This design was run with modified .lib files in place of the original ASAP7 PDK's. Gate delays, capacitances and power were changed (see the excerpt below), so these are not the results of the original ASAP7. The PDK's .lef, .gds and wire RC files are unchanged.

### src/rtl/dm_ctrl_pkg.sv
// dm_ctrl_pkg: shared definitions for the data-memory controller.
//   - state_t   : controller FSM encoding (also exported on the debug port)
//   - BE_WORD / BE_NONE : byte-enable patterns that skip read-modify-write
//   - merge_lanes : per-byte select between new store data and the old word
package dm_ctrl_pkg;

  localparam logic [3:0] BE_WORD = 4'b1111;
  localparam logic [3:0] BE_NONE = 4'b0000;

  typedef enum logic [2:0] {
    S_IDLE  = 3'd0,
    S_ISSUE = 3'd1,
    S_WAIT  = 3'd2,
    S_WBACK = 3'd3,
    S_RESP  = 3'd4
  } state_t;

  // Lane i of the result comes from new_w when be[i] is set, else from old_w.
  function automatic logic [31:0] merge_lanes(input logic [3:0]  be,
                                              input logic [31:0] new_w,
                                              input logic [31:0] old_w);
    logic [31:0] res;
    res = old_w;
    for (int i = 0; i < 4; i++) begin
      if (be[i]) res[8*i +: 8] = new_w[8*i +: 8];
    end
    return res;
  endfunction

endpackage

### src/rtl/dm_ctrl_if.sv
// dm_ctrl_if: bundles the two requester ports and the data-memory port.
//   Requester side : req/we/be/addr/wdata (x2) in, ready0/ready1/rdata/busy out
//   Memory side    : mem_addr/mem_we/mem_wdata out, mem_rdata in
//   Debug          : dbg_state exposes the controller FSM state
//
// Handshake: a requester raises reqN with we/be/addr/wdata stable and keeps
// them so until it sees readyN=1 for one cycle; it lowers reqN on that clock
// edge. reqN still high in the following idle cycle is a new request. rdata is
// meaningful while the matching ready is high and holds until the next load
// completes. mem_rdata answers the mem_addr of the previous cycle.
interface dm_ctrl_if #(parameter int MEM_AW = 10);
  logic                 req0, req1;
  logic                 we0, we1;
  logic [3:0]           be0, be1;
  logic [31:0]          addr0, addr1;
  logic [31:0]          wdata0, wdata1;
  logic                 ready0, ready1;
  logic [31:0]          rdata;
  logic                 busy;
  logic [MEM_AW-1:0]    mem_addr;
  logic                 mem_we;
  logic [31:0]          mem_wdata;
  logic [31:0]          mem_rdata;
  dm_ctrl_pkg::state_t  dbg_state;

  modport slave (
    input  req0, req1, we0, we1, be0, be1, addr0, addr1, wdata0, wdata1,
    input  mem_rdata,
    output ready0, ready1, rdata, busy, mem_addr, mem_we, mem_wdata, dbg_state
  );

  modport master (
    output req0, req1, we0, we1, be0, be1, addr0, addr1, wdata0, wdata1,
    output mem_rdata,
    input  ready0, ready1, rdata, busy, mem_addr, mem_we, mem_wdata, dbg_state
  );
endinterface

### src/rtl/dm_ctrl_rr_arb2.sv
// rr_arb2: two-input round-robin arbiter.
//   clk, rst_n : clock, asynchronous active-low reset
//   req[1:0]   : requests
//   advance    : pulse after a grant has been served; next tie goes to the
//                other port
//   grant[1:0] : one-hot grant (combinational from req and the pointer)
module rr_arb2 (
  input  logic       clk,
  input  logic       rst_n,
  input  logic [1:0] req,
  input  logic       advance,
  output logic [1:0] grant
);

  // ptr = index of the port preferred on a tie; reset prefers port 0.
  logic ptr_q, ptr_d;

  always_comb begin
    grant = 2'b00;
    unique case (req)
      2'b01:   grant = 2'b01;
      2'b10:   grant = 2'b10;
      2'b11:   grant = ptr_q ? 2'b10 : 2'b01;
      default: grant = 2'b00;
    endcase
  end

  always_comb begin
    ptr_d = ptr_q;
    if (advance && (grant != 2'b00)) ptr_d = grant[0];
  end

  always_ff @(posedge clk or negedge rst_n) begin
    if (!rst_n) ptr_q <= 1'b0;
    else        ptr_q <= ptr_d;
  end

endmodule

### src/rtl/dm_ctrl.sv
// dm_ctrl: sequences a single-port word memory shared by two requesters
// (port 0 = CPU MEM stage, port 1 = debug/DMA loader).
//   clk   : clock, rising edge
//   reset : asynchronous active-low reset
//   bus   : dm_ctrl_if.slave -- requester handshakes, memory port, debug state
// Loads and partial stores read the word first (memory read data arrives one
// cycle after the address); partial stores then write back the merged word.
module dm_ctrl
  import dm_ctrl_pkg::*;
#(
  parameter int MEM_AW = 10,
  parameter int DW     = 32
) (
  input  logic        clk,
  input  logic        reset,
  dm_ctrl_if.slave    bus
);

  state_t            state_q, state_d;
  logic              port_q, port_d;
  logic              we_q, we_d;
  logic [3:0]        be_q, be_d;
  logic [MEM_AW-1:0] waddr_q, waddr_d;
  logic [DW-1:0]     wdata_q, wdata_d;
  logic [DW-1:0]     merged_q, merged_d;
  logic [DW-1:0]     rdata_q, rdata_d;
  logic [MEM_AW-1:0] mem_addr_q, mem_addr_d;

  logic [1:0]        arb_req, grant;
  logic              advance;
  logic              mem_we_c, ready0_c, ready1_c;
  logic [DW-1:0]     mem_wdata_c;
  logic [MEM_AW-1:0] mem_addr_c;

  // Outside IDLE the arbiter only sees the port being served, so the grant
  // it reports during RESP is that port and the pointer moves past it.
  assign arb_req = (state_q == S_IDLE) ? {bus.req1, bus.req0}
                                       : (port_q ? 2'b10 : 2'b01);

  rr_arb2 u_arb (
    .clk     (clk),
    .rst_n   (reset),
    .req     (arb_req),
    .advance (advance),
    .grant   (grant)
  );

  always_comb begin
    state_d     = state_q;
    port_d      = port_q;
    we_d        = we_q;
    be_d        = be_q;
    waddr_d     = waddr_q;
    wdata_d     = wdata_q;
    merged_d    = merged_q;
    rdata_d     = rdata_q;
    mem_addr_d  = mem_addr_q;
    mem_we_c    = 1'b0;
    mem_wdata_c = '0;
    mem_addr_c  = mem_addr_q;
    ready0_c    = 1'b0;
    ready1_c    = 1'b0;
    advance     = 1'b0;

    unique case (state_q)
      S_IDLE: begin
        if (grant != 2'b00) begin
          port_d  = grant[1];
          we_d    = grant[1] ? bus.we1    : bus.we0;
          be_d    = grant[1] ? bus.be1    : bus.be0;
          waddr_d = grant[1] ? bus.addr1[MEM_AW+1:2] : bus.addr0[MEM_AW+1:2];
          wdata_d = grant[1] ? bus.wdata1 : bus.wdata0;
          state_d = S_ISSUE;
        end
      end
      S_ISSUE: begin
        mem_addr_c = waddr_q;
        mem_addr_d = waddr_q;
        if (we_q && (be_q == BE_WORD)) begin
          mem_we_c    = 1'b1;
          mem_wdata_c = wdata_q;
          state_d     = S_RESP;
        end else if (we_q && (be_q == BE_NONE)) begin
          state_d = S_RESP;
        end else begin
          state_d = S_WAIT;
        end
      end
      S_WAIT: begin
        if (we_q) begin
          merged_d = merge_lanes(be_q, wdata_q, bus.mem_rdata);
          state_d  = S_WBACK;
        end else begin
          rdata_d = bus.mem_rdata;
          state_d = S_RESP;
        end
      end
      S_WBACK: begin
        mem_we_c    = 1'b1;
        mem_wdata_c = merged_q;
        state_d     = S_RESP;
      end
      S_RESP: begin
        ready0_c = ~port_q;
        ready1_c = port_q;
        advance  = 1'b1;
        state_d  = S_IDLE;
      end
      default: state_d = S_IDLE;
    endcase
  end

  always_ff @(posedge clk or negedge reset) begin
    if (!reset) begin
      state_q    <= S_IDLE;
      port_q     <= 1'b0;
      we_q       <= 1'b0;
      be_q       <= '0;
      waddr_q    <= '0;
      wdata_q    <= '0;
      merged_q   <= '0;
      rdata_q    <= '0;
      mem_addr_q <= '0;
    end else begin
      state_q    <= state_d;
      port_q     <= port_d;
      we_q       <= we_d;
      be_q       <= be_d;
      waddr_q    <= waddr_d;
      wdata_q    <= wdata_d;
      merged_q   <= merged_d;
      rdata_q    <= rdata_d;
      mem_addr_q <= mem_addr_d;
    end
  end

  assign bus.ready0    = ready0_c;
  assign bus.ready1    = ready1_c;
  assign bus.rdata     = rdata_q;
  assign bus.busy      = (state_q != S_IDLE);
  assign bus.mem_addr  = mem_addr_c;
  assign bus.mem_we    = mem_we_c;
  assign bus.mem_wdata = mem_wdata_c;
  assign bus.dbg_state = state_q;

  // Address bits outside the word index are don't-care by design.
  logic unused_addr_bits;
  assign unused_addr_bits = ^{bus.addr0[31:MEM_AW+2], bus.addr0[1:0],
                              bus.addr1[31:MEM_AW+2], bus.addr1[1:0]};

endmodule

### src/flat_wrapper.sv
// flat-port wrapper written by rule: the top's interface ports become plain ports
module dm_ctrl_flat import dm_ctrl_pkg::*;
#(
  parameter int MEM_AW = 10,
  parameter int DW     = 32
)
  (clk, reset, bus_req0, bus_req1, bus_we0, bus_we1, bus_be0, bus_be1, bus_addr0, bus_addr1, bus_wdata0, bus_wdata1, bus_mem_rdata, bus_ready0, bus_ready1, bus_rdata, bus_busy, bus_mem_addr, bus_mem_we, bus_mem_wdata, bus_dbg_state);
  dm_ctrl_if #(.MEM_AW(MEM_AW)) bus_i ();
  input  logic clk;
  input  logic reset;
  input wire logic [$bits(bus_i.req0)-1:0] bus_req0;
  input wire logic [$bits(bus_i.req1)-1:0] bus_req1;
  input wire logic [$bits(bus_i.we0)-1:0] bus_we0;
  input wire logic [$bits(bus_i.we1)-1:0] bus_we1;
  input wire logic [$bits(bus_i.be0)-1:0] bus_be0;
  input wire logic [$bits(bus_i.be1)-1:0] bus_be1;
  input wire logic [$bits(bus_i.addr0)-1:0] bus_addr0;
  input wire logic [$bits(bus_i.addr1)-1:0] bus_addr1;
  input wire logic [$bits(bus_i.wdata0)-1:0] bus_wdata0;
  input wire logic [$bits(bus_i.wdata1)-1:0] bus_wdata1;
  input wire logic [$bits(bus_i.mem_rdata)-1:0] bus_mem_rdata;
  output wire logic [$bits(bus_i.ready0)-1:0] bus_ready0;
  output wire logic [$bits(bus_i.ready1)-1:0] bus_ready1;
  output wire logic [$bits(bus_i.rdata)-1:0] bus_rdata;
  output wire logic [$bits(bus_i.busy)-1:0] bus_busy;
  output wire logic [$bits(bus_i.mem_addr)-1:0] bus_mem_addr;
  output wire logic [$bits(bus_i.mem_we)-1:0] bus_mem_we;
  output wire logic [$bits(bus_i.mem_wdata)-1:0] bus_mem_wdata;
  output wire logic [$bits(bus_i.dbg_state)-1:0] bus_dbg_state;
  assign bus_i.req0 = bus_req0;
  assign bus_i.req1 = bus_req1;
  assign bus_i.we0 = bus_we0;
  assign bus_i.we1 = bus_we1;
  assign bus_i.be0 = bus_be0;
  assign bus_i.be1 = bus_be1;
  assign bus_i.addr0 = bus_addr0;
  assign bus_i.addr1 = bus_addr1;
  assign bus_i.wdata0 = bus_wdata0;
  assign bus_i.wdata1 = bus_wdata1;
  assign bus_i.mem_rdata = bus_mem_rdata;
  assign bus_ready0 = bus_i.ready0;
  assign bus_ready1 = bus_i.ready1;
  assign bus_rdata = bus_i.rdata;
  assign bus_busy = bus_i.busy;
  assign bus_mem_addr = bus_i.mem_addr;
  assign bus_mem_we = bus_i.mem_we;
  assign bus_mem_wdata = bus_i.mem_wdata;
  assign bus_dbg_state = bus_i.dbg_state;
  dm_ctrl #(.MEM_AW(MEM_AW), .DW(DW)) u_core (.clk(clk), .reset(reset), .bus(bus_i));
endmodule
### config.mk
export PLATFORM = asap7
export DESIGN_NAME = dm_ctrl_flat
export DESIGN_NICKNAME = d
export VERILOG_FILES = /design/src/rtl/dm_ctrl_pkg.sv /design/src/rtl/dm_ctrl_if.sv /design/src/rtl/dm_ctrl_rr_arb2.sv /design/src/rtl/dm_ctrl.sv /design/src/flat_wrapper.sv
export SDC_FILE = /design/constraint.sdc
export NUM_CORES = 1
export LEC_CHECK = 0
export BUFFER_PORTS_ARGS = -buffer_cell BUFx2_ASAP7_75t_R
export CORE_MARGIN = 1
export CORE_UTILIZATION = 45
export CORNER = WC
export CTS_BUF_LIST = BUFx16f_ASAP7_75t_R
export CTS_CLUSTER_SIZE = 25
export DETAILED_ROUTE_END_ITERATION = 7
export GPL_TIMING_DRIVEN = 0
export PLACE_DENSITY_LB_ADDON = 0.25
export SLEW_MARGIN = 10
export SYNTH_ARGS = -nofsm -noshare
export SYNTH_HDL_FRONTEND = slang
export SYNTH_HIERARCHICAL = 1
export SYNTH_MINIMUM_KEEP_SIZE = 0
export SYNTH_SLANG_ARGS = --single-unit
export TNS_END_PERCENT = 20
export WC_NLDM_LIB_FILES = /design/modified/asap7sc7p5t_AO_RVT_SS_nldm_211120.lib /design/modified/asap7sc7p5t_INVBUF_RVT_SS_nldm_220122.lib /design/modified/asap7sc7p5t_OA_RVT_SS_nldm_211120.lib /design/modified/asap7sc7p5t_SIMPLE_RVT_SS_nldm_211120.lib /design/modified/asap7sc7p5t_SEQ_RVT_SS_nldm_220123.lib
### constraint.sdc
# times in ps, capacitances in fF
create_clock -name clk -period 985 [get_ports clk]
set_input_delay 147.75 -clock clk [delete_from_list [all_inputs] [get_ports clk]]
set_output_delay 147.75 -clock clk [all_outputs]
set_load 1 [all_outputs]
### asap7_excerpts/config.mk
# Excerpt of asap7/config.mk
# The design's config.mk overrides what is set with ?=.
export DONT_USE_CELLS          = *x1p*_ASAP7* *xp*_ASAP7*
export DONT_USE_CELLS          += SDF* ICG*
export IO_PLACER_H             ?= M4
export IO_PLACER_V             ?= M5
export MIN_ROUTING_LAYER       ?= M2
export MIN_CLK_ROUTING_LAYER   ?= M4
export MAX_ROUTING_LAYER       ?= M7
### asap7_excerpts/tech.lef
# Excerpt of asap7/lef/asap7_tech_1x_201209.lef
LAYER M2
  TYPE ROUTING ;
  DIRECTION HORIZONTAL ;
  WIDTH 0.018 ;
  PITCH 0.045 0.036 ;
END M2
LAYER M3
  TYPE ROUTING ;
  DIRECTION VERTICAL ;
  PITCH 0.036 ;
  WIDTH 0.018 ;
END M3
LAYER M4
  TYPE ROUTING ;
  DIRECTION HORIZONTAL ;
  PITCH 0.048 ;
  WIDTH 0.024 ;
END M4
LAYER M5
  TYPE ROUTING ;
  DIRECTION VERTICAL ;
  PITCH 0.048 ;
  WIDTH 0.024 ;
END M5
LAYER M6
  TYPE ROUTING ;
  DIRECTION HORIZONTAL ;
  PITCH 0.064 ;
  WIDTH 0.032 ;
END M6
LAYER M7
  TYPE ROUTING ;
  DIRECTION VERTICAL ;
  PITCH 0.064 ;
  WIDTH 0.032 ;
  TYPE ROUTING ;
  DIRECTION VERTICAL ;
END M7
# Excerpt of asap7/lef/asap7sc7p5t_28_R_1x_220121a.lef
SITE asap7sc7p5t
  CLASS CORE ;
  SIZE 0.054 BY 0.270 ;
END asap7sc7p5t
### asap7_excerpts/setRC.tcl
# Excerpt of asap7/setRC.tcl
# kohm/um and fF/um, for estimates until the routed wires are extracted.
set_layer_rc -layer M2 -resistance 4.62311E-02 -capacitance 1.84542E-01
set_layer_rc -layer M3 -resistance 3.63251E-02 -capacitance 1.53955E-01
set_layer_rc -layer M4 -resistance 2.03083E-02 -capacitance 1.89434E-01
set_layer_rc -layer M5 -resistance 1.93005E-02 -capacitance 1.71593E-01
set_layer_rc -layer M6 -resistance 1.18619E-02 -capacitance 1.76146E-01
set_layer_rc -layer M7 -resistance 1.25311E-02 -capacitance 1.47030E-01
set_wire_rc -signal -resistance 3.23151E-02 -capacitance 1.73323E-01
set_wire_rc -clock -resistance 5.13971E-02 -capacitance 1.44549E-01
### asap7_excerpts/modified/cells.lib
/* modified .lib (not the original values) */
/* Excerpt of the modified library that the flow read. Cells: for some kinds of gate, the type with
   the most instances after synthesis (run 1). Some cells of the worst setup path after synthesis
   (run 1) are included. Delay tables are given for some arcs of that path, cut to the rows and
   columns near its slews and loads. Where several tables fit an arc's edges, the slowest sets its
   delay; tables that set no delay on this path are left out. The other tables are samples, cut to
   their first index points. Units and nominal conditions, the same in each file, are given once.
   Other cells, attributes and tables are omitted. */
/* /design/modified/asap7sc7p5t_AO_RVT_SS_nldm_211120.lib (modified) */
library (asap7sc7p5t_AO_RVT_SS_nldm_211120) {
  delay_model : table_lookup;
  capacitive_load_unit (1,ff);
  leakage_power_unit : "1pW";
  time_unit : "1ps";
  voltage_unit : "1V";
  nom_voltage : 0.63;
  lu_table_template (delay_template_7x7_x1) {
    variable_1 : input_net_transition;
    variable_2 : total_output_net_capacitance;
  }
  power_lut_template (power_template_7x7_x1) {
    variable_1 : input_transition_time;
    variable_2 : total_output_net_capacitance;
  }
  cell (AOI21x1_ASAP7_75t_R) {
    area : 0.11664;
    leakage_power () {
      value : 795.859;
    }
    pin (Y) {
      direction : output;
      function : "(!A1 * !B) + (!A2 * !B)";
      max_capacitance : 23.04;
      timing () {
        related_pin : "B";
        timing_sense : negative_unate;
        timing_type : combinational;
        when : "(A1 * !A2)";
        cell_rise (delay_template_7x7_x1) {
          index_1 ("20, 40, 80");
          index_2 ("0.36, 0.72, 1.44, 2.88");
          values ( \
            "19.9677, 22.7907, 28.3024, 39.2025", \
            "25.0502, 28.776, 35.5178, 46.5497", \
            "31.339, 36.3883, 45.2743, 59.8983" \
          );
        }
      }
      internal_power () {
        related_pin : "B";
        when : "(!A1 * !A2)";
        rise_power (power_template_7x7_x1) {
          index_1 ("5, 10");
          index_2 ("0.36, 0.72");
          values ( \
            "0.120391, 0.121865", \
            "0.118316, 0.119098" \
          );
        }
      }
    }
    pin (A1) {
      direction : input;
      capacitance : 1.25593;
    }
    pin (A2) {
      direction : input;
      capacitance : 1.08013;
    }
    pin (B) {
      direction : input;
      capacitance : 1.30095;
    }
  }
}
/* /design/modified/asap7sc7p5t_INVBUF_RVT_SS_nldm_220122.lib (modified) */
library (asap7sc7p5t_INVBUF_RVT_SS_nldm_211120) {
  lu_table_template (delay_template_7x7_x1) {
    variable_1 : input_net_transition;
    variable_2 : total_output_net_capacitance;
  }
  cell (BUFx2_ASAP7_75t_R) {
    area : 0.0729;
    leakage_power () {
      value : 1018.39;
    }
    pin (Y) {
      direction : output;
      function : "A";
      max_capacitance : 92.16;
    }
    pin (A) {
      direction : input;
      capacitance : 0.59767;
    }
  }
  cell (BUFx3_ASAP7_75t_R) {
    area : 0.08748;
    pin (Y) {
      direction : output;
      function : "A";
      max_capacitance : 92.16;
      timing () {
        related_pin : "A";
        timing_sense : positive_unate;
        timing_type : combinational;
        cell_rise (delay_template_7x7_x1) {
          index_1 ("10, 20, 40, 80");
          index_2 ("2.88, 5.76");
          values ( \
            "25.7865, 32.1554", \
            "29.3332, 35.6933", \
            "35.7443, 42.0758", \
            "45.109, 51.6078" \
          );
        }
      }
    }
    pin (A) {
      direction : input;
      capacitance : 0.693494;
    }
  }
  cell (INVx1_ASAP7_75t_R) {
    area : 0.04374;
    leakage_power () {
      value : 346.507;
    }
    pin (Y) {
      direction : output;
      function : "!A";
      max_capacitance : 46.08;
      timing () {
        related_pin : "A";
        timing_sense : negative_unate;
        timing_type : combinational;
        cell_fall (delay_template_7x7_x1) {
          index_1 ("20, 40, 80");
          index_2 ("1.44, 2.88");
          values ( \
            "20.5432, 28.8679", \
            "28.0049, 37.9898", \
            "38.3833, 52.3931" \
          );
        }
      }
    }
    pin (A) {
      direction : input;
      capacitance : 0.561403;
    }
  }
}
/* /design/modified/asap7sc7p5t_OA_RVT_SS_nldm_211120.lib (modified) */
library (asap7sc7p5t_OA_RVT_SS_nldm_211120) {
  lu_table_template (delay_template_7x7_x1) {
    variable_1 : input_net_transition;
    variable_2 : total_output_net_capacitance;
  }
  power_lut_template (power_template_7x7_x1) {
    variable_1 : input_transition_time;
    variable_2 : total_output_net_capacitance;
  }
  cell (OA211x2_ASAP7_75t_R) {
    area : 0.11664;
    leakage_power () {
      value : 1077.47;
    }
    pin (Y) {
      direction : output;
      function : "(A1 * B * C) + (A2 * B * C)";
      max_capacitance : 92.16;
      timing () {
        related_pin : "C";
        timing_sense : positive_unate;
        timing_type : combinational;
        when : "(A1 * A2 * B)";
        cell_fall (delay_template_7x7_x1) {
          index_1 ("10, 20");
          index_2 ("1.44, 2.88");
          values ( \
            "64.8537, 72.0148", \
            "68.6916, 75.8646" \
          );
        }
      }
      internal_power () {
        related_pin : "C";
        when : "(!A1 * A2 * B)";
        rise_power (power_template_7x7_x1) {
          index_1 ("5, 10, 20");
          index_2 ("1.44, 2.88");
          values ( \
            "0.0865224, 0.0887898", \
            "0.0861156, 0.0883896", \
            "0.0853992, 0.0878538" \
          );
        }
      }
    }
    pin (A1) {
      direction : input;
      capacitance : 0.402741;
    }
    pin (A2) {
      direction : input;
      capacitance : 0.428449;
    }
    pin (B) {
      direction : input;
      capacitance : 0.324798;
    }
    pin (C) {
      direction : input;
      capacitance : 0.333889;
    }
  }
}
/* /design/modified/asap7sc7p5t_SIMPLE_RVT_SS_nldm_211120.lib (modified) */
library (asap7sc7p5t_SIMPLE_RVT_SS_nldm_211120) {
  lu_table_template (delay_template_7x7_x1) {
    variable_1 : input_net_transition;
    variable_2 : total_output_net_capacitance;
  }
  cell (AND2x2_ASAP7_75t_R) {
    area : 0.08748;
    leakage_power () {
      value : 835.63;
    }
    pin (Y) {
      direction : output;
      function : "(A * B)";
      max_capacitance : 92.16;
    }
    pin (A) {
      direction : input;
      capacitance : 0.474346;
    }
    pin (B) {
      direction : input;
      capacitance : 0.519811;
    }
  }
  cell (AND3x1_ASAP7_75t_R) {
    area : 0.08748;
    pin (Y) {
      direction : output;
      function : "(A * B * C)";
      max_capacitance : 46.08;
      timing () {
        related_pin : "A";
        timing_sense : positive_unate;
        timing_type : combinational;
        cell_rise (delay_template_7x7_x1) {
          index_1 ("80, 160");
          index_2 ("0.72, 1.44");
          values ( \
            "67.1429, 75.0178", \
            "84.1105, 92.1897" \
          );
        }
      }
    }
    pin (A) {
      direction : input;
      capacitance : 0.581588;
    }
    pin (B) {
      direction : input;
      capacitance : 0.541801;
    }
    pin (C) {
      direction : input;
      capacitance : 0.540964;
    }
  }
  cell (NAND2x1_ASAP7_75t_R) {
    area : 0.08748;
    leakage_power () {
      value : 367.164;
    }
    pin (Y) {
      direction : output;
      function : "(!A) + (!B)";
      max_capacitance : 46.08;
      timing () {
        related_pin : "A";
        timing_sense : negative_unate;
        timing_type : combinational;
        cell_fall (delay_template_7x7_x1) {
          index_1 ("20, 40, 80");
          index_2 ("0.72, 1.44");
          values ( \
            "14.9764, 18.4684", \
            "18.6928, 22.8781", \
            "23.7922, 29.3208" \
          );
        }
      }
    }
    pin (A) {
      direction : input;
      capacitance : 0.906401;
    }
    pin (B) {
      direction : input;
      capacitance : 0.905955;
    }
  }
  cell (NOR2x1_ASAP7_75t_R) {
    area : 0.08748;
    leakage_power () {
      value : 879.144;
    }
    pin (Y) {
      direction : output;
      function : "(!A * !B)";
      max_capacitance : 46.08;
      timing () {
        related_pin : "B";
        timing_sense : negative_unate;
        timing_type : combinational;
        cell_fall (delay_template_7x7_x1) {
          index_1 ("20, 40");
          index_2 ("0.72, 1.44, 2.88");
          values ( \
            "14.3771, 17.9313, 24.5597", \
            "19.1559, 23.9956, 31.5546" \
          );
        }
      }
    }
    pin (A) {
      direction : input;
      capacitance : 1.10944;
    }
    pin (B) {
      direction : input;
      capacitance : 1.12767;
    }
  }
  cell (OR4x1_ASAP7_75t_R) {
    area : 0.10206;
    leakage_power () {
      value : 619.77;
    }
    pin (Y) {
      direction : output;
      function : "(A) + (B) + (C) + (D)";
      max_capacitance : 46.08;
      timing () {
        related_pin : "A";
        timing_sense : positive_unate;
        timing_type : combinational;
        cell_rise (delay_template_7x7_x1) {
          index_1 ("5, 10");
          index_2 ("0.72, 1.44");
          values ( \
            "22.8132, 28.5881", \
            "25.0309, 30.8069" \
          );
        }
      }
    }
    pin (A) {
      direction : input;
      capacitance : 0.631546;
    }
    pin (B) {
      direction : input;
      capacitance : 0.581263;
    }
    pin (C) {
      direction : input;
      capacitance : 0.576672;
    }
    pin (D) {
      direction : input;
      capacitance : 0.598438;
    }
  }
  cell (TIEHIx1_ASAP7_75t_R) {
    area : 0.04374;
    leakage_power () {
      value : 0.756108;
    }
    pin (H) {
      direction : output;
      function : "1";
    }
  }
}
/* /design/modified/asap7sc7p5t_SEQ_RVT_SS_nldm_220123.lib (modified) */
library (asap7sc7p5t_SEQ_RVT_SS_nldm_220123) {
  lu_table_template (delay_template_7x7) {
    variable_1 : input_net_transition;
    variable_2 : total_output_net_capacitance;
  }
  power_lut_template (passive_power_template_7x1) {
    variable_1 : input_transition_time;
  }
  cell (DFFASRHQNx1_ASAP7_75t_R) {
    area : 0.37908;
    leakage_power () {
      value : 1441.58;
    }
    pin (QN) {
      direction : output;
      function : "IQN";
      max_capacitance : 46.08;
      timing () {
        related_pin : "CLK";
        timing_sense : non_unate;
        timing_type : rising_edge;
        cell_rise (delay_template_7x7) {
          index_1 ("5, 10");
          index_2 ("1.44, 2.88, 5.76");
          values ( \
            "97.744, 113.519, 139.627", \
            "99.9164, 115.686, 141.793" \
          );
        }
      }
    }
    pin (CLK) {
      direction : input;
      capacitance : 0.451341;
      internal_power () {
        when : "(!D * !RESETN * !SETN * !QN)";
        rise_power (passive_power_template_7x1) {
          index_1 ("5, 10, 20");
          values ( \
            "0.127361, 0.126418, 0.124924" \
          );
        }
      }
    }
    pin (D) {
      direction : input;
      capacitance : 0.548923;
    }
    pin (RESETN) {
      direction : input;
      capacitance : 0.732186;
    }
    pin (SETN) {
      direction : input;
      capacitance : 1.06747;
    }
    ff (IQN,IQNN) {
      clear : "!SETN";
      clocked_on : "CLK";
      next_state : "!D";
      preset : "!RESETN";
    }
  }
}
Results with the modified .lib:
; The excerpt's cells in the synthesized netlist (run 1)
[synth_cells_by_type]
columns = cell, n, total_area_um2
row1 = DFFASRHQNx1, 126, 47.764
row2 = AOI21x1, 91, 10.614
row3 = INVx1, 90, 3.937
row4 = NAND2x1, 80, 6.998
row5 = OA211x2, 79, 9.215
row6 = BUFx2, 39, 2.843
row7 = NOR2x1, 31, 2.712
row8 = AND2x2, 12, 1.050
row9 = BUFx3, 9, 0.787
row10 = AND3x1, 5, 0.437
row11 = OR4x1, 4, 0.408
row12 = TIEHIx1, 2, 0.087
row13 = types not in the excerpt (14), 90, 10.439
row14 = total, 658, 97.292

; Cell delays on the worst setup path before layout (run 1)
; Ideal clock, no wire load.
[synth_path_start]
path_kind = flip-flop to flip-flop
launch_clk_at_ps = 0.0
[synth_path_arcs]
columns = cell, arc, edges, input_slew_ps, fanout, output_load_fF, cell_delay_ps, out_arrival_ps
row1 = DFFASRHQNx1, CLK to QN, rise to rise, 0.0, 6, 3.90, 120.6, 120.6
row2 = AND3x1, A to Y, rise to rise, 88.8, 1, 0.69, 68.7, 189.3
row3 = BUFx3, A to Y, rise to rise, 28.7, 7, 5.39, 37.6, 226.9
row4 = NOR2x1, B to Y, rise to fall, 30.3, 2, 1.94, 23.5, 250.5
row5 = AOI21x1, B to Y, fall to rise, 32.0, 2, 1.81, 35.4, 285.9
row6 = INVx1, A to Y, rise to fall, 46.9, 2, 1.78, 32.3, 318.2
row7 = AOI21x1, B to Y, fall to rise, 34.3, 1, 0.60, 25.9, 344.1
row8 = BUFx2, A to Y, rise to rise, 35.8, 7, 4.36, 43.2, 387.4
row9 = BUFx2, A to Y, rise to rise, 35.0, 10, 7.52, 52.9, 440.3
row10 = BUFx2, A to Y, rise to rise, 55.8, 10, 9.06, 63.2, 503.4
row11 = NAND2x1, A to Y, rise to fall, 66.4, 1, 0.33, 19.3, 522.7
row12 = OA211x2, C to Y, fall to fall, 15.7, 1, 1.30, 66.3, 589.1
row13 = AOI21x1, B to Y, fall to rise, 27.1, 1, 0.55, 23.4, 612.5
[synth_capture]
t_arrival_ps = 612.5
required_ps = 938.7
slack_ps = 326.2

Results with the modified .lib:
==> metrics.yaml, run 1 <==
run_status:
  status: "complete, no violations"
sta:
  grt_setup_unrepaired: "false"
  finalMaxSlewViolations: 0
  tightest_slew_ps: 137
  timing.final.crit_share_pct: 74.3
  setup_slack_ps: 253
  setup_viol: 0
  fmax_mhz: 1370
  slew_headroom_pct: 57.2
  hold_violations: 0
  min_period_ps: 732
  fin_setup_tns_ps: 0
  finalClockSkew_ps: 7.16
placed_design:
  place_congestion: 0.555
  pre_cts_slack_ps: 258
  hpwl_um: 1860
  io_buffers: 210
die:
  coreArea_um2: 213
  die_h_um: 16.7
  dieArea_um2: 279
  io_pins: 255
  die_x_um: 16.7
  rows: 54
  initial_core_util_pct: 45.6
layout:
  final_common_cell: "BUFx2"
  drive_gt1_share_pct: 38.6
  diodes: 0
  layout_common_cells: "BUFx2, DFFASRHQNx1, TIEHIx1"
  nets: 1187
  syn_to_final_growth_pct: 32.1
  fin_util_pct: 60.2
setup_path:
  cp.arrival_ps: 768
  cp-start-kind: "flop"
  critPathRequiredTime_ps: 1021
  crit_start: "u_core/bus.dbg_state[2]"
  path_class: "flop to flop"
  reg2reg_from: "u_core/bus.dbg_state[2]"
  cp-end-kind: "flop"
  r2r_cells: 12
  critPathMaxFanout: 10
routing:
  routedWlPerCell_um: 2.11
  wl_um: 2400
  vias_per_cell: 6.70
  num_vias: 7599
  dr.pass1.iters: 3
  drtAntennaViolNets: 0
  drcViolationCount: 0
  drt_iter0_drc: 144
pwr:
  leakagePower_nw: 623
  intPower_mw: 0.308
  comb_power_share_pct: 50.8
  sequentialPowerShare_pct: 28.2
  switchingPower_mw: 0.320
  ir_worst_vdd_mv: 2.22
  pwr-share-clk_pct: 20.9
  power.density_mw_per_mm2: 4890
  power.share.switching_pct: 50.9
global_routing:
  gr-total-overflow: 0
  track_usage_pct: 10.5
  grt_max_degree: 53
  first_global_vias: 7164
  grt_pass1_wl_um: 3720
clocking:
  clk_pin_slew_worst_paths_ps: 16
  cts_max_level: 4
  ctsResizeCount: 0
  postCtsSetupRepairBufs: 0
  cts-root-buf: "BUFx16f"
  cts_tree: "built"
  cts_buffers: 17
  clock-sinks: 126
  clockBufferDepth: 2
  insertion_delay_ps: 81
  cts_hold_buf: 0
logic_synthesis:
  synthXorXnorAreaFrac_pct: 0
  yosysWarnings: 34
  post_synth_inst_count: 658
  avgSynthCellArea_um2: 0.148
  ys_ff_latch: 126
  synth-simple-area-share_pct: 12.9
  yosysSeqAreaShare_pct: 49.1
  netlist_area_um2: 97.3
  ys_types: 26
  synth_fa_ha_area_share_pct: 0
  synth-compound-area-share_pct: 29.1
  synth_comb_area_leader: "compound AO/OA/AOI/OAI gates"
min_path:
  min_path_type: "input port to async pin"
run:
  cap_violations: 0
synthesized netlist by cell type:
cell type	number	area share, %
OR4x1	4	0.42
AO22x1	1	0.13
BUFx2	39	2.9
BUFx3	9	0.81
OA21x2	4	0.42
NAND2x1	80	7.2
OR5x2	1	0.13
OR2x2	1	0.090
DFFASRHQNx1	126	49
OR5x1	2	0.24
TIEHIx1	2	0.090
OAI22x1	31	4.6
AOI221x1	1	0.21
NOR2x1	31	2.8
OA211x2	79	9.5
AND2x2	12	1.1
AO21x1	34	3.1
OR3x1	2	0.18
BUFx6f	6	0.90
INVx2	2	0.12
AOI21x1	91	11
INVx1	90	4.0
AND3x1	5	0.45
AND4x1	2	0.21
OAI21x1	2	0.24
NAND2x2	1	0.15
sequential cells by signal, indices dropped and copies added (netlist names):
register	flops
u_core/bus.dbg_state	3
u_core/wdata_q	32
u_core/bus.rdata	32
u_core/merged_q	32
u_core/mem_addr_q	10
u_core/we_q	1
u_core/u_arb/ptr_q	1
u_core/waddr_q	10
u_core/port_q	1
u_core/be_q	4
layer usage:
layer | routed length (µm) | global-route usage, % | vias to the layer above
M7 | 0 | 0 | -
M6 | 0 | 0 | 0
M5 | 118 | 3.72 | 0
M4 | 219 | 3.35 | 134
M3 | 1170 | 20.9 | 470
M2 | 890 | 23.7 | 4190
M1 | - | - | 2805
cell families (layout without fill, tap and decap cells):
group           Yosys count  in the layout
other cells               2            126
simple gates            141            141
compound gates          243            243
flops                   126            126
buf+inv                 146            390
power by group through the flow:
stage	Clock (mW)	Sequential [mW]	Combinational, mW
floorplan	0	0.172	0.240
global placement	0	0.177	0.317
detailed placement	0	0.178	0.320
CTS	0.133	0.177	0.321
global route	0.137	0.181	0.340
finish	0.131	0.177	0.320
through the flow:
| step | cell area (µm²) | instances | hold slack [ps] | power [mW] |
|---|---|---|---|---|
| after floorplan | 103 | 782 | 98.5 | 0.412 |
| after global placement | 121 | 1100 | 98.9 | 0.494 |
| after detailed placement | 122 | 1102 | 99.6 | 0.499 |
| after CTS | 129 | 1134 | 67.1 | 0.631 |
| after global routing | 129 | 1134 | 60.4 | 0.658 |
| final | 129 | 1134 | 62.9 | 0.628 |
final timing paths:
check | endpoint | slack [ps]
hold / removal | u_core/wdata_q[23] | 63
setup / recovery | u_core/wdata_q[8] | 253
hold reg to reg | u_core/mem_addr_q[9] | 99
max in group asynchronous | u_core/wdata_q[7] | 749
setup reg to reg | u_core/wdata_q[8] | 253
min in group clk | u_core/mem_addr_q[9] | 99
layout make-up:
type,instances,area [µm²]
clock inverter,15,1.06
sequential,126,47.8
multi-input combinational,384,40.9
tap,108,3.15
buffer,54,4.51
tie,126,5.51
clock buffer,17,5.45
fill,1225,84.8
inverter,92,4.05
timing repair buffer,212,16.1
worst max-delay path: stages, from the launching register on:
cell	delay, ps
DFFASRHQNx1	133
AND3x1	75
BUFx3	40
NOR2x1	26
AOI21x1	38
INVx1	34
AOI21x1	28
BUFx2	48
BUFx2	65
BUFx2	78
NAND2x1	22
OA211x2	71
AOI21x1	26
(Power assumes the default switching activity.)
==> inputs of run 2 (changes only) <==
==> constraint.sdc (replaced) <==
# times in ps, capacitances in fF
create_clock -name clk -period 749 [get_ports clk]
set_input_delay 112.35 -clock clk [delete_from_list [all_inputs] [get_ports clk]]
set_output_delay 112.35 -clock clk [all_outputs]
set_load 1 [all_outputs]
Results with the modified .lib:
==> metrics.yaml, run 2 (synthesis gave the netlist of run 1 again) <==
layout:
  fill_cells: 1223  # -0.16%
  syn_to_final_growth_pct: 32.0  # about the same
  diodes: 0  # unchanged
  final_common_cell: "BUFx2"
  nets: 1186  # -0.084%
  layout_common_cells: "BUFx2, DFFASRHQNx1, TIEHIx1"
  final_area_um2: 128  # about the same
  drive_gt1_share_pct: 38.5  # -0.060 points
clocking:
  cts_tree: "built"
  cts-root-buf: "BUFx16f"
  cts_hold_buf: 0  # unchanged
  ctsResizeCount: 0  # unchanged
  cts_buffers: 17  # unchanged
  postCtsSetupRepairBufs: 0  # unchanged
  clockBufferDepth: 2  # unchanged
  clk_pin_slew_worst_paths_ps: 16  # about the same
  clock-sinks: 126  # unchanged
  cts_max_level: 4  # unchanged
  insertion_delay_ps: 81  # about the same
sta:
  hold_violations: 0  # unchanged
  fmax_mhz: 1430  # +4.7%
  slew_headroom_pct: 47.9  # -9.3 points
  finalMaxSlewViolations: 0  # unchanged
  grt_setup_unrepaired: "false"
  tightest_slew_ps: 167  # +29.9 ps
  setup_viol: 0  # unchanged
  fin_setup_tns_ps: 0  # unchanged
  timing.final.crit_share_pct: 93.4  # +19 points
  finalClockSkew_ps: 7.17  # +0.00277 ps
  min_period_ps: 699  # -32.7 ps
die:
  rows: 54  # unchanged
  coreArea_um2: 213  # unchanged
  io_pins: 255  # unchanged
  initial_core_util_pct: 45.6  # unchanged
  dieArea_um2: 279  # unchanged
  die_x_um: 16.7  # unchanged
  die_h_um: 16.7  # unchanged
setup_path:
  cp-end-kind: "flop"
  path_cells: "AND3x1 -> BUFx3 -> NOR2x1 -> AOI21x1 -> INVx1 -> AOI21x1 -> BUFx2 -> BUFx2 -> NAND2x1 -> OA211x2 -> AOI21x1"
  path_class: "flop to flop"
  critPathRequiredTime_ps: 786  # -235 ps
  cp_slowest_cell: "DFFASRHQNx1"
  slowest_delay_ps: 133  # about the same
  cp_num_buf_inv: 4  # -1
  cp.arrival_ps: 736  # -32 ps
  critical-path-top-delay-family: "buffers and inverters"
  crit_start: "u_core/bus.dbg_state[2]"
  critPathMaxFanout: 19  # +9
  reg2reg_from: "u_core/bus.dbg_state[2]"
  critPathMostFrequentCell: "AOI21x1"
  cp-start-kind: "flop"
min_path:
  min_path_type: "input port to async pin"
global_routing:
  grt_pass1_wl_um: 3720  # unchanged
  first_global_vias: 7164  # unchanged
  track_usage_pct: 10.5  # unchanged
  grt_max_degree: 53  # unchanged
  gr-total-overflow: 0  # unchanged
routing:
  drtAntennaViolNets: 0  # unchanged
  drt_iter0_drc: 154  # +6.9%
  dr.pass1.iters: 4  # +1
  wl_um: 2400  # about the same
  routedWlPerCell_um: 2.12  # +0.13%
  vias_per_cell: 6.70  # about the same
  num_vias: 7592  # -0.092%
  drcViolationCount: 0  # unchanged
placed_design:
  hpwl_um: 1860  # unchanged
  io_buffers: 210  # unchanged
  place_congestion: 0.555  # unchanged
  dpl_cell_area_um2: 122  # unchanged
pwr:
  leakagePower_nw: 623  # about the same
  ir_worst_vdd_mv: 2.92  # +32%
  power.density_mw_per_mm2: 6430  # +31%
run:
  cap_violations: 0  # unchanged
run_status:
  status: "complete, no violations"
## run 2: changes by cell type in the layout (fill, tap and decap cells not counted), sizes merged
cell  before  now
BUF      283  282
## run 2: cell type report
type | count | area [µm²] | share of cell area, %
clock inverter | 15 | 1.06 | 0.829
sequential | 126 | 47.8 | 37.2
tap | 108 | 3.15 | 2.45
timing repair buffer | 212 | 16.1 | 12.6
tie | 126 | 5.51 | 4.29
clock buffer | 17 | 5.45 | 4.25
multi-input combinational | 384 | 40.9 | 31.8
buffer | 53 | 4.43 | 3.45
inverter | 92 | 4.05 | 3.16
## run 2: worst reg2reg max path, stage delays in order, from the launching register on
cell and delay [ps]:
DFFASRHQNx1 133, AND3x1 75, BUFx3 40, NOR2x1 27
AOI21x1 38, INVx1 34, AOI21x1 28, BUFx2 48
BUFx2 98, NAND2x1 37, OA211x2 74, AOI21x1 26
## run 2: report_power, final
| part | switching, mW | total (mW) | internal, mW |
|---|---|---|---|
| Sequential | 0.0675 | 0.233 | 0.166 |
| Combinational | 0.275 | 0.419 | 0.144 |
| Clock | 0.0786 | 0.173 | 0.0941 |
| Total | 0.421 | 0.825 | 0.404 |
## run 2: per-layer routing
metal | vias to the layer above | GRT usage (%) | routed length, µm
M2 | 4178 | 23.7 | 890
M1 | 2803 | - | -
M7 | - | 0 | 0
M6 | 0 | 0 | 0
M3 | 477 | 20.9 | 1170
M4 | 134 | 3.35 | 217
M5 | 0 | 3.72 | 119
## run 2: final timing paths
kind / end / slack (ps) / cells past startpoint
setup reg to reg: u_core/wdata_q[11] / 50 / 11
hold / removal: u_core/wdata_q[23] / 29 / 1
hold reg to reg: u_core/mem_addr_q[9] / 99 / 1
min in group clk: u_core/bus.rdata[7] / 68 / 2
setup / recovery: u_core/wdata_q[11] / 50 / 11
max in group asynchronous: u_core/wdata_q[7] / 550 / 3
## run 2: stage by stage
stage	hold slack (ps)	utilization [%]	setup slack (ps)	cells	total power, mW
5_1_grt	25.0	60.2	21.6	1133	0.865
4_1_cts	31.7	60.2	15.9	1134	0.830
6_report	28.6	60.2	49.7	1133	0.825
3_5_place_dp	99.6	57.2	21.6	1102	0.656
3_3_place_gp	98.9	56.8	23.7	1100	0.650
2_1_floorplan	79.3	-	90.2	782	0.542
==> inputs of run 3 (changes only) <==
--- a/config.mk
+++ b/config.mk
@@ -5,6 +5,7 @@
 export SDC_FILE = /design/constraint.sdc
 export NUM_CORES = 1
 export LEC_CHECK = 0
+export ABC_AREA = 1
 export BUFFER_PORTS_ARGS = -buffer_cell BUFx2_ASAP7_75t_R
 export CORE_MARGIN = 1
 export CORE_UTILIZATION = 45
Results with the modified .lib:
==> metrics.yaml, run 3 <==
clocking:
  clockBufferDepth: 2  # unchanged
  clock-sinks: 126  # unchanged
  cts_hold_buf: 0  # unchanged
  cts_max_level: 4  # unchanged
  cts_buffers: 17  # unchanged
  clk_pin_slew_worst_paths_ps: 18  # +2 ps
  cts_tree: "built"
  insertion_delay_ps: 83  # +2 ps
  cts-root-buf: "BUFx16f"
global_routing:
  track_usage_pct: 10.3  # -0.20 points
  gr-total-overflow: 0  # unchanged
  first_global_vias: 8108  # +13%
  grt_max_degree: 51  # -3.8%
  grt_pass1_wl_um: 4150  # +12%
layout:
  drive_gt1_share_pct: 26.8  # -12 points
  nets: 1388  # +17%
  diodes: 0  # unchanged
  syn_to_final_growth_pct: 29.0
  final_common_cell: "BUFx2"
  fill_cells: 1376  # +13%
  layout_common_cells: "BUFx2, OAI21x1, INVx1"
die:
  die_h_um: 17.7  # +5.9%
  io_pins: 255  # unchanged
  initial_core_util_pct: 46.0  # +0.38 points
  coreArea_um2: 241  # +13%
  rows: 57  # +5.6%
  die_x_um: 17.7  # +5.9%
  dieArea_um2: 313  # +12%
setup_path:
  cp.arrival_ps: 741  # +5 ps
  cp-start-kind: "flop"
  path_cells: "NAND2x2 -> INVx1 -> NAND2x2 -> BUFx3 -> OAI21x1 -> INVx2 -> AOI21x1 -> BUFx3 -> NOR2x2 -> BUFx3 -> BUFx2 -> OAI21x1 -> OAI21x1"
  cp-end-kind: "flop"
  path_class: "flop to flop"
  cp_num_buf_inv: 6  # +2
  cp_slowest_cell: "DFFASRHQNx1"
  critPathRequiredTime_ps: 788  # +2 ps
  slowest_delay_ps: 132  # about the same
  critical-path-top-delay-family: "buffers and inverters"
  critPathMaxFanout: 10  # -9
logic_synthesis:
  netlist_area_um2: 111  # +14%
  ys.flop_type: "DFFASRHQNx1"
  yosysSeqAreaShare_pct: 43.1  # -6.0 points
  yosysMostFrequentCell: "OAI21x1"
  yosysWarnings: 34  # unchanged
  synthTopCellsByCount: "OAI21x1, INVx1, DFFASRHQNx1"
  avgSynthCellArea_um2: 0.129  # -13%
  yosysTopAreaCell: "DFFASRHQNx1"
  post_synth_inst_count: 858  # +30%
  ys_ff_latch: 126  # unchanged
  synth_area_leaders: "DFFASRHQNx1, OAI21x1, NAND2x1"
  synth_top_area_share_pct: 43.1  # -6.0 points
  async_flop_share_pct: 100  # unchanged
  ys_types: 23  # -12%
sta:
  fin_setup_tns_ps: 0  # unchanged
  setup_slack_ps: 46.7  # -2.93 ps
  finalMaxSlewViolations: 0  # unchanged
  setup_viol: 0  # unchanged
  fmax_mhz: 1420  # -0.42%
  tightest_slew_ps: 114  # -52.4 ps
  grt_setup_unrepaired: "false"
  slew_headroom_pct: 64.2  # +16 points
  hold_violations: 0  # unchanged
  timing.final.crit_share_pct: 93.8  # +0.39 points
  finalClockSkew_ps: 8.60  # +1.43 ps
  min_period_ps: 702  # +2.93 ps
placed_design:
  hpwl_um: 2010  # +8.5%
  pre_cts_slack_ps: 27.5  # +5.84 ps
  io_buffers: 210  # unchanged
  place_congestion: 0.546  # -1.6%
pwr:
  leakagePower_nw: 676  # +8.6%
  ir_worst_vdd_mv: 3.27  # +12%
  sequentialPowerShare_pct: 24.1  # -4.2 points
  power_mw: 0.909  # +10%
  switchingPower_mw: 0.492  # +17%
  comb_power_share_pct: 55.7  # +4.9 points
  power.share.switching_pct: 54.1  # +3.2 points
  intPower_mw: 0.416  # +2.9%
  pwr-share-clk_pct: 20.2  # -0.7 points
  power.density_mw_per_mm2: 6360  # -1.1%
run_status:
  status: "complete, no violations"
routing:
  dr.pass1.iters: 3  # -1
  drtAntennaViolNets: 0  # unchanged
  num_vias: 8438  # +11%
  drt_iter0_drc: 111  # -28%
  drcViolationCount: 0  # unchanged
  routedWlPerCell_um: 1.94  # -8.5%
  vias_per_cell: 6.29  # -6.1%
  wl_um: 2600  # +8.3%
run:
  cap_violations: 0  # unchanged
min_path:
  min_path_type: "input port to async pin"
run 3: cell types whose count changed after synthesis, sizes merged, moves of 4 or more:
cell   change
OAI21    +193
AOI21     -89
INV       +79
OA211     -79
NOR2      +57
AO21      +46
NAND2     +39
OAI22     -31
AND2       -9
OA21       +8
AND3       -4
OR4        -4
run 3: stage by stage:
| stage | util, % | instance area, µm² | std cells | hold WS (ps) |
|---|---|---|---|---|
| CTS | 59.3 | 143 | 1340 | 19.2 |
| global placement | 56.0 | 135 | 1306 | 95.1 |
| global route | 59.3 | 143 | 1341 | 16.8 |
| floorplan | - | 116 | 982 | 79.3 |
| finish | 59.3 | 143 | 1341 | 17.9 |
| detailed placement | 56.4 | 136 | 1308 | 96.0 |
run 3: final timing paths:
| path | from | end | slack [ps] | cells after the start |
|---|---|---|---|---|
| worst max-delay path | u_core/bus.dbg_state[2] | u_core/wdata_q[11] | 47 | 13 |
| worst min-delay path | reset | u_core/waddr_q[0] | 18 | 1 |
| worst min register to register | u_core/bus.rdata[16] | u_core/bus.rdata[16] | 95 | 1 |
| min in group clk | bus_mem_rdata[6] | u_core/bus.rdata[6] | 64 | 3 |
| max in group asynchronous | reset | u_core/bus.rdata[14] | 597 | 2 |
| worst max register to register | u_core/bus.dbg_state[2] | u_core/wdata_q[11] | 47 | 13 |
run 3: power groups by stage:
stage | clock network, mW | registers, mW | logic [mW]
2_1_floorplan | 0 | 0.215 | 0.395
3_3_place_gp | 0 | 0.221 | 0.501
3_5_place_dp | 0 | 0.222 | 0.508
4_1_cts | 0.184 | 0.220 | 0.510
5_1_grt | 0.190 | 0.225 | 0.541
6_report | 0.183 | 0.219 | 0.506
run 3: cell type report:
| type | count | area, µm² | area share (%) |
|---|---|---|---|
| repair buffers | 213 | 16.3 | 11.4 |
| well taps | 114 | 3.32 | 2.32 |
| clock buffers | 17 | 5.45 | 3.81 |
| plain buffers | 53 | 4.39 | 3.07 |
| multi-input cells | 506 | 50.9 | 35.6 |
| tie cells | 126 | 5.51 | 3.85 |
| flip-flops and latches | 126 | 47.8 | 33.4 |
| clock inverters | 15 | 1.63 | 1.14 |
| inverters | 171 | 7.70 | 5.38 |
run 3: logic make-up (layout without fill, tap and decap cells):
family / after synthesis / in the layout / synth area share, %
buf+inv: 224 / 469 / 10.9
simple gates: 217 / 217 / 17.8
other cells: 2 / 126 / 0.0789
flops: 126 / 126 / 43.1
compound gates: 289 / 289 / 28.2
run 3: layer usage:
layer | track usage (%) | vias up | routed length [µm]
M7 | 0 | - | 0
M6 | 0 | 0 | 0
M5 | 3.46 | 0 | 118
M4 | 3.08 | 132 | 240
M3 | 20.4 | 510 | 1270
M2 | 23.6 | 4556 | 969
M1 | - | 3240 | -
run 3: timing repair:
action / CTS / global route
resized for setup: 0 / 0
setup buffers: 0 / 1
setup endpoints to repair: 0 / 9
